===== config.mk =====
export PLATFORM = ihp-sg13g2
export DESIGN_NAME = key_parser_out
export DESIGN_NICKNAME = d
export VERILOG_FILES = /design/src/rtl/key_parser_pkg.sv /design/src/rtl/key_parser_out.sv
export SDC_FILE = /design/constraint.sdc
export NUM_CORES = 1
export LEC_CHECK = 0
export BUFFER_PORTS_ARGS = -buffer_cell sg13g2_buf_4
export CORE_MARGIN = 22
export CORE_UTILIZATION = 55
export DETAILED_ROUTE_END_ITERATION = 10
export PLACE_DENSITY_LB_ADDON = 0.2
export SLEW_MARGIN = 40
export SYNTH_ARGS = -nofsm -noshare
export SYNTH_HDL_FRONTEND = slang
export SYNTH_SLANG_ARGS = --single-unit

===== constraint.sdc =====
create_clock -name clk -period 2.84 [get_ports clk]
set_input_delay 0.426 -clock clk [delete_from_list [all_inputs] [get_ports clk]]
set_output_delay 0.426 -clock clk [all_outputs]
set_load 0.01 [all_outputs]

===== src/rtl/key_parser_pkg.sv =====
`default_nettype none
// +--------------------------------------------------------------------+
// | Package  : key_parser_pkg                                          |
// | Purpose  : Shared constants, state encoding and word-count helper  |
// |            for the masked-value serial unloader key_parser_out.    |
// | Revision : 1.0 - initial release                                   |
// +--------------------------------------------------------------------+
package key_parser_pkg;

  localparam int WORD_W          = 32;
  localparam int SHARE_W         = 128;
  localparam int WORDS_PER_SHARE = SHARE_W / WORD_W;

  // IDLE waits for a capture request, SEND streams the buffer out
  typedef enum logic [0:0] {
    IDLE = 1'b0,
    SEND = 1'b1
  } state_t;

  // Number of 32-bit words emitted for a d-share value
  function automatic int total_words(input int d);
    return WORDS_PER_SHARE * d;
  endfunction

endpackage
`default_nettype wire


===== src/rtl/key_parser_out.sv =====
`default_nettype none
// +--------------------------------------------------------------------+
// | Module   : key_parser_out                                          |
// | Purpose  : Captures a 128*D-bit shared value and unloads it as     |
// |            32-bit words under a valid/ready handshake, in the      |
// |            inverse order of the 32-bit key/share serial loader.    |
// | Option   : KEY_PARSER_OUT_ZEROIZE_EN - buffer shifts in zeros and  |
// |            sdo reads 0 while not valid (no share residue).         |
// | Revision : 1.0 - initial release                                   |
// +--------------------------------------------------------------------+
module key_parser_out
  import key_parser_pkg::*;
#(
  parameter int D = 2
) (
  input  logic                 clk,
  input  logic                 rst_n,
  input  logic [SHARE_W*D-1:0] i_data,
  input  logic                 i_load,
  output logic [WORD_W-1:0]    o_sdo,
  output logic                 o_sdo_valid,
  input  logic                 i_sdo_ready,
  output logic                 o_busy,
  output logic                 o_done
);

  localparam int BUF_W   = SHARE_W * D;
  localparam int N_WORDS = total_words(D);
  localparam int CNT_W   = $clog2(N_WORDS);
  localparam logic [CNT_W-1:0] C_LAST = CNT_W'(N_WORDS - 1);

  state_t             r_state;
  state_t             w_state_nxt;
  logic [BUF_W-1:0]   r_buf;
  logic [CNT_W-1:0]   r_cnt;
  logic [WORD_W-1:0]  r_sdo;
  logic               r_done;

  logic [BUF_W-1:0]   w_reord;
  logic [BUF_W-1:0]   w_buf_shift;
  logic [WORD_W-1:0]  w_next_top;
  logic               w_start;
  logic               w_hs;
  logic               w_last;

  // Reorder network: emission slot k sits at the top of the buffer minus 32*k.
  // Slot k walks word index w from 3 down to 0, and shares D-1 down to 0 within each w.
  for (genvar w = 0; w < WORDS_PER_SHARE; w++) begin : g_word
    for (genvar s = 0; s < D; s++) begin : g_share
      localparam int K = (WORDS_PER_SHARE - 1 - w) * D + (D - 1 - s);
      assign w_reord[BUF_W-1-WORD_W*K -: WORD_W] = i_data[SHARE_W*s + WORD_W*w +: WORD_W];
    end
  end

  // Word that becomes visible after the current one is accepted
  assign w_next_top = r_buf[BUF_W-WORD_W-1 -: WORD_W];

`ifdef KEY_PARSER_OUT_ZEROIZE_EN
  assign w_buf_shift = {r_buf[BUF_W-WORD_W-1:0], {WORD_W{1'b0}}};
`else
  assign w_buf_shift = {r_buf[BUF_W-WORD_W-1:0], r_buf[BUF_W-1 -: WORD_W]};
`endif

  // State register
  always_ff @(posedge clk or negedge rst_n) begin
    if (!rst_n) r_state <= IDLE;
    else        r_state <= w_state_nxt;
  end

  // Next-state decode plus start / handshake / final-word strobes
  always_comb begin
    w_state_nxt = r_state;
    w_start     = 1'b0;
    w_hs        = 1'b0;
    w_last      = 1'b0;
    case (r_state)
      IDLE: begin
        if (i_load) begin
          w_start     = 1'b1;
          w_state_nxt = SEND;
        end
      end
      SEND: begin
        w_hs = i_sdo_ready;
        if (i_sdo_ready && (r_cnt == C_LAST)) begin
          w_last      = 1'b1;
          w_state_nxt = IDLE;
        end
      end
      default: w_state_nxt = IDLE;
    endcase
  end

  // Buffer capture/shift, word counter, output word register and done pulse
  always_ff @(posedge clk or negedge rst_n) begin
    if (!rst_n) begin
      r_buf  <= '0;
      r_cnt  <= '0;
      r_sdo  <= '0;
      r_done <= 1'b0;
    end else begin
      r_done <= w_last;
      if (w_start) begin
        r_buf <= w_reord;
        r_cnt <= '0;
        r_sdo <= w_reord[BUF_W-1 -: WORD_W];
      end else if (w_hs) begin
        r_buf <= w_buf_shift;
        // Counter parks on the final index instead of wrapping; load clears it
        if (!w_last) r_cnt <= r_cnt + CNT_W'(1);
`ifdef KEY_PARSER_OUT_ZEROIZE_EN
        if (w_last) r_sdo <= '0;
        else        r_sdo <= w_next_top;
`else
        // The last emitted word stays on sdo once the transfer ends
        if (!w_last) r_sdo <= w_next_top;
`endif
      end
    end
  end

  assign o_sdo       = r_sdo;
  assign o_sdo_valid = (r_state == SEND);
  assign o_busy      = (r_state == SEND);
  assign o_done      = r_done;

endmodule
`default_nettype wire


==> results of run 1 <==
stage by stage:
stage               cell area, um2  power [mW]  cells  setup slack [ns]  hold slack, ns
finish                       30200        15.7   1636              1.06           0.298
floorplan                    23800        11.1   1206              1.69           0.277
CTS                          30200        15.7   1636              1.06           0.289
global placement             28100        12.1   1586             0.941           0.289
detailed placement           28100        12.2   1586             0.848           0.291
global route                 30200        16.4   1636             0.918           0.279
state kept, by name (all words and copies together) (netlist names):
register	flops
r_cnt	3
r_buf	256
o_busy	1
o_done	1
o_sdo	32
critical path: stages (launching register included):
cell      delay [ns]
dfrbpq_1        0.28
nand2_1         0.29
nand2_2         0.20
buf_2           0.19
buf_1           0.18
buf_1           0.20
buf_1           0.21
o21ai_1         0.10
path summary, 6_finish.rpt:
check | from | end | slack, ns | cells past startpoint
max | o_busy | r_buf[82] | 1.06 | 7
min | r_buf[125] | r_buf[125] | 0.30 | 2
max reg2reg | o_busy | r_buf[82] | 1.06 | 7
min reg2reg | r_buf[125] | r_buf[125] | 0.30 | 2
max in group asynchronous | rst_n | r_buf[151] | 1.64 | 5
min in group asynchronous | rst_n | r_buf[54] | 0.50 | 2
per-layer routing:
| layer | vias to the layer above | wire (um) |
|---|---|---|
| Metal5 | - | 0 |
| Metal4 | 0 | 1700 |
| Metal3 | 240 | 28000 |
| Metal2 | 4858 | 26500 |
| Metal1 | 5307 | - |
cell families after synthesis:
| kind of cell | Yosys count | synth area share [%] |
|---|---|---|
| buffers and inverters | 318 | 10.5 |
| AND/OR/NAND/NOR | 13 | 0.480 |
| AO/OA/AOI/OAI | 454 | 19.0 |
| flip-flops | 293 | 60.3 |
| multiplexers | 128 | 9.75 |
cell usage after synthesis:
| cell type | number |
|---|---|
| buf_4 | 5 |
| nand2b_1 | 2 |
| nor2_1 | 4 |
| inv_1 | 226 |
| a21oi_1 | 2 |
| nand3_1 | 3 |
| nand2_2 | 1 |
| buf_8 | 31 |
| dfrbpq_1 | 293 |
| buf_1 | 18 |
| nor2b_2 | 1 |
| and2_1 | 1 |
| mux2_1 | 128 |
| buf_2 | 38 |
| a22oi_1 | 224 |
| nand2_1 | 1 |
| a21oi_2 | 1 |
| o21ai_1 | 227 |
final cells by class:
class                           count  area (um2)  share of cell area (%)
Inverter                          226        1230                    4.08
Clock buffer                       50        2050                    6.80
Timing Repair Buffer              472        5570                    18.5
Multi-Input combinational cell    595        6970                    23.1
Sequential cell                   293       14400                    47.6
report_power, final:
part	total [mW]	internal (mW)	switching, mW
Combinational	3.42	1.71	1.70
Clock	3.47	2.30	1.17
Sequential	8.83	8.09	0.742
==> flow_metrics.py, run 1 <==
metrics = {
    "status": {
        "status": "finished clean",
    },
    "pwr": {
        "max-vdd-ir-drop_uv": 7290,
        "p_per_area_nw_per_um2": 521,
        "leakage_nw": 1020,
    },
    "final_layout": {
        "layout_commonest_cell": "buf_4",
        "final_cell_mix": "294 x buf_4, 293 x dfrbpq_1, 227 x o21ai_1, 226 x inv_1, 224 x a22oi_1",
        "final_util_pct": 71.1,
        "fin_nets": 1894,
        "area_growth_syn_to_layout_pct": 26.6,
        "diodes": 0,
        "drive_gt1_share_pct": 21.5,
        "fillers": 1836,
    },
    "clock_tree": {
        "numCtsBuffers": 46,
        "clkTransAtPathRegs_ns": 0.03,
        "postCtsHoldBufs": 0,
        "cts_setup_buffers": 0,
        "root_buffer": "buf_8",
        "h-tree-depth": 3,
        "cts.sinks": 293,
        "post_cts_resized": 0,
        "cts_buffer_depth": 3,
        "clk_latency_ns": 0.31,
        "cts_tree": "done",
    },
    "sta": {
        "setup_tns_ns": 0,
        "max_slew.worst_pin.slew_ns": 0.269,
        "hold_viol": 0,
        "finalClockSkew_ns": 0.00667,
        "slew_violations": 0,
        "drv_fanout": 0,
        "post-route-period-util_pct": 62.5,
        "maxSlewHeadroom_pct": 89.3,
        "finalSetupViolCount": 0,
        "rsz0062_at_grt": "no",
        "period_needed_ns": 1.78,
        "max_freq_mhz": 563,
    },
    "grt": {
        "antenna_found_initial": 0,
        "grt_util_metal2_pct": 25.9,
        "grt_pass1_vias": 11100,
        "track_usage_pct": 11.4,
        "grtUsagemetal3_pct": 20.2,
        "metal4_usage_pct": 0,
        "grt_start_max_net_pins": 9,
        "top_usage_layer": "Metal2",
        "grt_pass1_wl_um": 82500,
        "globalRoute.totalOverflow": 0,
    },
    "die": {
        "ioPinCount": 295,
        "core.rowCount": 54,
        "die_w_um": 252,
        "n_tap_cell": 0,
        "start_util_pct": 56.2,
        "fp.dieArea_um2": 63600,
        "core_area_um2": 42400,
        "die_h_um": 252,
    },
    "setup_path": {
        "end_kind": "flip-flop",
        "cp.arrival_ns": 1.96,
        "critical_path_peak_fanout": 8,
        "start_kind": "flip-flop",
        "crit_type": "flip-flop to flip-flop",
        "required_ns": 3.02,
    },
    "drt": {
        "drt_iter0_markers": 665,
        "ant_nets": 0,
        "vias": 10400,
        "drc": 0,
        "post_drt_wl_per_cell_um": 34.3,
        "drtPass1Iterations": 5,
        "via_per_inst": 6.36,
        "wl_um": 56200,
    },
    "logic_synthesis": {
        "syn-num-nets": 1466,
        "ys_seq_area_share_pct": 60.3,
        "syn_area_um2": 23800,
        "synth_cell_types": 18,
        "yosysWarningCount": 1,
        "synth_top_cell_by_area": "dfrbpq_1",
        "synth_seq_cells": 293,
        "synthesis.instances": 1206,
        "synth_area_per_cell_um2": 19.8,
        "synth_top_area_share_pct": 60.3,
        "ys_top_cells_by_area": "dfrbpq_1 60%, a22oi_1 10%, mux2_1 9.7%, o21ai_1 8.6%, inv_1 5.2%",
    },
    "placed_design": {
        "gp_congestion": 0.568,
        "port_buffers": 294,
        "place_hpwl_um": 45700,
    },
    "flow_run": {
        "maxCapViolCount": 0,
    },
    "hold_path": {
        "hp-class": "flip-flop to flip-flop",
    },
}
(Power assumes the default switching activity.)
==> inputs of run 2 (changes only) <==
- ABC_AREA: not set -> 1
- CORE_UTILIZATION: 55 -> 50
- clock period: 2.84 -> 1.6 ns (I/O delays scaled with it)
==> run 2 against run 1 <==
Worst hold slack worse by 0.17 ns. Clock skew is 0.0028 ns higher. Die area is 8.9% higher. Power is 76% higher. Routed wire length is 6.1% higher. Critical path depth is 2 higher. Clock-buffer cell count stayed put. First-iteration DRC count is 20% higher. Largest cell class unchanged. Worst setup slack worse by 0.81 ns.
==> flow_metrics.py, run 2 <==
metrics = {
    "final_layout": {
        "layout_commonest_cell": "nand2_1",
        "final_util_pct": 65.6,
        "stdcell_count": 1873,
        "fillers": 2253,
        "diodes": 0,
        "fin_nets": 2131,
        "area_growth_syn_to_layout_pct": 28.9,
        "final_cell_mix": "671 x nand2_1, 299 x buf_4, 293 x dfrbpq_1, 203 x a22oi_1, 191 x buf_1",
        "largest_reg_flops": 256,
        "regMostFlops": "r_buf",
        "drive_gt1_share_pct": 23.9,
    },
    "sta": {
        "period_needed_ns": 1.34,
        "hold_ws_ns": 0.131,
        "drv_fanout": 0,
        "finalSetupViolCount": 0,
        "max_freq_mhz": 745,
        "maxSlewHeadroom_pct": 88.9,
        "hold_viol": 0,
        "finalClockSkew_ns": 0.00943,
        "post-route-period-util_pct": 83.9,
        "max_slew.worst_pin.slew_ns": 0.279,
        "setup_tns_ns": 0,
        "rsz0062_at_grt": "no",
        "slew_violations": 0,
    },
    "logic_synthesis": {
        "ys_top_cells_by_area": "dfrbpq_1 60%, nand2_1 20%, a22oi_1 9.2%, nand2_2 2.8%, buf_2 2.1%",
        "synthesis.instances": 1402,
        "ys_seq_area_share_pct": 59.8,
        "syn-num-nets": 1662,
        "yosysWarningCount": 1,
        "synth_most_common_cell": "nand2_1",
        "synth_area_per_cell_um2": 17.1,
        "synth_cell_types": 16,
        "synth_top_area_share_pct": 59.8,
        "synth_seq_cells": 293,
        "synthFlopType": "dfrbpq_1",
        "synth_top_cell_by_area": "dfrbpq_1",
        "syn_area_um2": 24000,
        "synth_common_cells": "671 x nand2_1, 293 x dfrbpq_1, 203 x a22oi_1",
    },
    "placed_design": {
        "dp.cells": 1823,
        "port_buffers": 294,
        "place_hpwl_um": 48800,
        "gp_congestion": 0.574,
    },
    "setup_path": {
        "cp.arrival_ns": 1.52,
        "start_kind": "flip-flop",
        "end_kind": "flip-flop",
        "critPathMaxStageDelay_ns": 0.21,
        "required_ns": 1.78,
        "r2r_end": "r_buf[175]",
        "reg2reg_from": "o_busy",
        "worstPathCellList": "nand2_1 > inv_2 > nor2_2 > buf_2 > buf_2 > buf_2 > buf_1 > nand2_1 > nand2_1",
        "critical_path_peak_fanout": 8,
        "worstRegToRegCells": 9,
        "r2r_slack_ns": 0.26,
        "cpMaxStageDelayCell": "dfrbpq_1",
        "crit_type": "flip-flop to flip-flop",
    },
    "pwr": {
        "p_per_area_nw_per_um2": 894,
        "leakage_nw": 1260,
        "max-vdd-ir-drop_uv": 29300,
    },
    "grt": {
        "grt_start_max_net_pins": 9,
        "globalRoute.totalOverflow": 0,
        "track_usage_pct": 11.2,
        "grt_pass1_vias": 12100,
        "grt_pass1_wl_um": 88200,
        "antenna_found_initial": 0,
    },
    "drt": {
        "metal3_length_um": 28600,
        "via_per_inst": 6.11,
        "post_drt_wl_per_cell_um": 31.8,
        "drtPass1Iterations": 5,
        "wl_um": 59600,
        "vias": 11400,
        "drt-metal2-wl_um": 29100,
        "drc": 0,
        "ant_nets": 0,
        "drt_iter0_markers": 798,
        "dr_wl_metal4_um": 1920,
    },
    "clock_tree": {
        "numCtsBuffers": 46,
        "cts_buffer_depth": 3,
        "post_cts_resized": 0,
        "cts_setup_buffers": 0,
        "cts.sinks": 293,
        "clk_latency_ns": 0.31,
        "postCtsHoldBufs": 0,
        "cts_tree": "done",
        "root_buffer": "buf_8",
        "clkTransAtPathRegs_ns": 0.02,
        "h-tree-depth": 3,
    },
    "die": {
        "die_h_um": 263,
        "start_util_pct": 50.9,
        "n_tap_cell": 0,
        "fp.dieArea_um2": 69200,
        "core.rowCount": 57,
        "ioPinCount": 295,
        "core_area_um2": 47200,
        "die_w_um": 263,
    },
    "hold_path": {
        "hp-start": "i_load",
        "hold_end": "o_busy",
        "hold_depth": 3,
        "hp-class": "primary input to flip-flop",
    },
    "flow_run": {
        "maxCapViolCount": 0,
    },
    "status": {
        "status": "finished clean",
    },
}
run 2: changes by cell type after synthesis, sizes merged:
cell | previous run | this run
mux2 | 128 | 0
nor2 | 4 | 5
nand2b | 2 | 0
and2 | 1 | 0
nand3 | 3 | 56
a21oi | 3 | 2
a22oi | 224 | 203
nor2b | 1 | 0
nand2 | 2 | 733
o21ai | 227 | 0
nand4 | 0 | 1
inv | 226 | 6
nor3 | 0 | 1
buf | 92 | 102
run 2: cells by family after synthesis:
family,after synthesis,synth area share [%]
AOI/OAI and AO/OA,205,9.25
buffers and inverters,108,5.46
DFF,293,59.8
and+or+nand+nor,796,25.5
run 2: layer usage:
metal,track usage (%),up-vias
Metal2,26.2,5335
Metal3,19.1,241
Metal4,0.289,2
Metal1,-,5858
Metal5,0,-
run 2: area by class of cell:
cell class	count	area (um2)	share of cell area, %
sequential	293	14400	46.4
multi-input combinational	1001	8340	27.0
timing repair buffer	523	6160	19.9
clock buffer	50	2050	6.63
inverter	6	36.3	0.117
run 2: where the power goes:
part,switching (mW),internal [mW]
sequential,1.33,14.7
combinational,2.98,2.46
clock,2.11,4.08
run 2: how the worst max path moves through the flow:
stage                      startpoint          to  slack [ns]  cells past startpoint
final                          o_busy  r_buf[175]        0.26                      9
after CTS                      o_busy  r_buf[175]        0.23                      9
after global placement    i_sdo_ready   r_buf[48]        0.27                      9
after floorplan                i_load   r_buf[74]        0.67                      9
after global routing           o_busy  r_buf[246]        0.09                      9
after detailed placement  i_sdo_ready  r_buf[247]        0.18                     10
run 2: stage by stage:
step	cell area, um2	total power, mW	setup slack [ns]
2_1_floorplan	24000	19.1	0.666
3_3_place_gp	28900	21.3	0.267
3_5_place_dp	28900	21.5	0.183
4_1_cts	30900	27.7	0.226
5_1_grt	30900	28.8	0.0915
6_report	30900	27.6	0.258
run 2: worst max-delay path: cells and delay by family (launching register included):
kind	cells	cell delay, ns
AND/OR/NAND/NOR	4	0.32
buffers and inverters	5	0.68
flip-flops	1	0.21
==> inputs of run 3 (changes only) <==
- clock period: 1.6 -> 1.2 ns (I/O delays scaled with it)
==> run 3 against run 2 <==
Sequential cell count is the same. Final area increased by 2.0%. Clock-buffer cell count unchanged. Critical endpoint is now r_buf[136]. First-iteration DRC count shrank 16%. Worst setup slack lost 0.17 ns. Critical path type unchanged. Routed wire length down 0.44%. Combinational power increased by 42%.
==> flow_metrics.py, run 3 (synthesized netlist as in run 2, its figures left out) <==
metrics = {
    "status": {
        "status": "finished clean",
    },
    "sta": {
        "hold_viol": 0,
        "max_freq_mhz": 901,
        "post-route-period-util_pct": 92.5,
        "finalSetupViolCount": 0,
        "slew_violations": 0,
        "period_needed_ns": 1.11,
        "rsz0062_at_grt": "no",
        "drv_fanout": 0,
        "setup_tns_ns": 0,
        "max_slew.worst_pin.slew_ns": 0.233,
        "finalClockSkew_ns": 0.0101,
        "hold_ws_ns": 0.0694,
        "maxSlewHeadroom_pct": 90.7,
    },
    "pwr": {
        "p_per_area_nw_per_um2": 1180,
        "p_sw_share_pct": 23.1,
        "max-vdd-ir-drop_uv": 67300,
        "power.share.clock_pct": 22.1,
        "comb_power_share_pct": 20.7,
        "leakage_nw": 1240,
        "power_switching_mw": 8.62,
        "p_int_mw": 28.7,
        "power_frac_seq_pct": 57.2,
    },
    "die": {
        "core.rowCount": 57,
        "fp.dieArea_um2": 69200,
        "n_tap_cell": 0,
        "start_util_pct": 50.9,
        "ioPinCount": 295,
        "die_h_um": 263,
        "core_area_um2": 47200,
        "die_w_um": 263,
    },
    "clock_tree": {
        "cts_tree": "done",
        "numCtsBuffers": 46,
        "postCtsHoldBufs": 0,
        "clk_latency_ns": 0.30,
        "cts_buffer_depth": 3,
        "clkTransAtPathRegs_ns": 0.02,
        "cts.sinks": 293,
        "root_buffer": "buf_8",
        "h-tree-depth": 3,
    },
    "final_layout": {
        "fillers": 2207,
        "layout_commonest_cell": "nand2_1",
        "fin_nets": 2149,
        "diodes": 0,
        "area_growth_syn_to_layout_pct": 31.5,
        "regMostFlops": "r_buf",
        "drive_gt1_share_pct": 27.0,
        "final_cell_mix": "670 x nand2_1, 304 x buf_4, 292 x dfrbpq_1, 203 x a22oi_1, 149 x buf_1",
        "largest_reg_flops": 256,
    },
    "placed_design": {
        "gp_congestion": 0.569,
        "port_buffers": 294,
        "place_hpwl_um": 48500,
    },
    "grt": {
        "grt_pass1_vias": 12100,
        "globalRoute.totalOverflow": 0,
        "track_usage_pct": 11.2,
        "grt_start_max_net_pins": 9,
        "grt_pass1_wl_um": 88200,
        "antenna_found_initial": 0,
    },
    "drt": {
        "drtPass1Iterations": 4,
        "post_drt_wl_per_cell_um": 31.4,
        "via_per_inst": 6.04,
        "drt_iter0_markers": 669,
        "vias": 11400,
        "wl_um": 59300,
        "ant_nets": 0,
        "drc": 0,
    },
    "setup_path": {
        "start_kind": "flip-flop",
        "r2r_slack_ns": 0.09,
        "crit_end": "r_buf[136]",
        "startpoint": "o_busy",
        "reg2reg_from": "o_busy",
        "required_ns": 1.38,
        "crit_type": "flip-flop to flip-flop",
        "r2r_end": "r_buf[136]",
        "critical_path_peak_fanout": 8,
        "cp.arrival_ns": 1.29,
        "worstRegToRegCells": 8,
        "end_kind": "flip-flop",
    },
    "hold_path": {
        "hp-class": "primary input to flip-flop",
    },
    "flow_run": {
        "maxCapViolCount": 0,
    },
}
==> run 3: layer usage <==
metal | routed length [um] | up-vias | share of wire (%) | global-route usage, %
Metal1 | - | 5890 | - | -
Metal5 | 17 | - | 0.029 | 0
Metal4 | 1580 | 3 | 2.7 | 0.189
Metal2 | 29600 | 5320 | 50 | 26.3
Metal3 | 28100 | 213 | 47 | 19.0
==> run 3: how the worst min path moves through the flow <==
| stage | start | end | cells past startpoint |
|---|---|---|---|
| after global placement | r_cnt[2] | r_cnt[2] | 2 |
| after floorplan | r_cnt[2] | r_cnt[2] | 2 |
| after CTS | i_sdo_ready | o_done | 3 |
| after global routing | i_sdo_ready | o_done | 3 |
| after detailed placement | r_cnt[2] | r_cnt[2] | 2 |
| final | i_sdo_ready | o_done | 3 |
==> run 3: worst max-delay path: stages, from the launching register on <==
cell,delay (ns)
dfrbpq_2,0.21
nor2_2,0.11
buf_8,0.12
buf_8,0.09
buf_2,0.08
buf_1,0.14
buf_1,0.12
a22oi_1,0.08
nand2_1,0.05
==> run 3: cell type report <==
class                      instances  area, um2  share of cell area [%]
timing repair buffer             541       6770                    21.5
clock buffer                      50       2050                    6.50
sequential                       293      14400                    45.5
multi-input combinational       1001       8350                    26.4
inverter                           6       39.9                   0.126
==> run 3: power groups by stage <==
stage / Combinational (mW) / Clock, mW / Sequential (mW)
after floorplan: 4.68 / 0 / 20.8
after detailed placement: 7.64 / 0 / 21.4
final: 7.74 / 8.25 / 21.4
after global placement: 7.42 / 0 / 21.4
after global routing: 8.63 / 8.64 / 21.7
after CTS: 7.71 / 8.31 / 21.4
==> run 3: metrics by stage <==
stage	total power, mW	instance area, um2	instances	util [%]	worst slack [ns]
floorplan	25.5	24000	1402	-	0.299
global placement	28.8	29400	1836	62.4	0.0688
detailed placement	29.1	29500	1839	62.5	-0.0310
CTS	37.4	31500	1889	66.8	0.00320
global route	39.0	31600	1891	66.9	0.00299
finish	37.3	31600	1891	66.9	0.0898
==> run 3: repair_timing <==
action,in CTS,in global routing
gates resized for setup,1,6
setup endpoints to repair,8,141
setup buffers,0,2
pin swaps,0,1
endpoints found under the hold margin,0,0
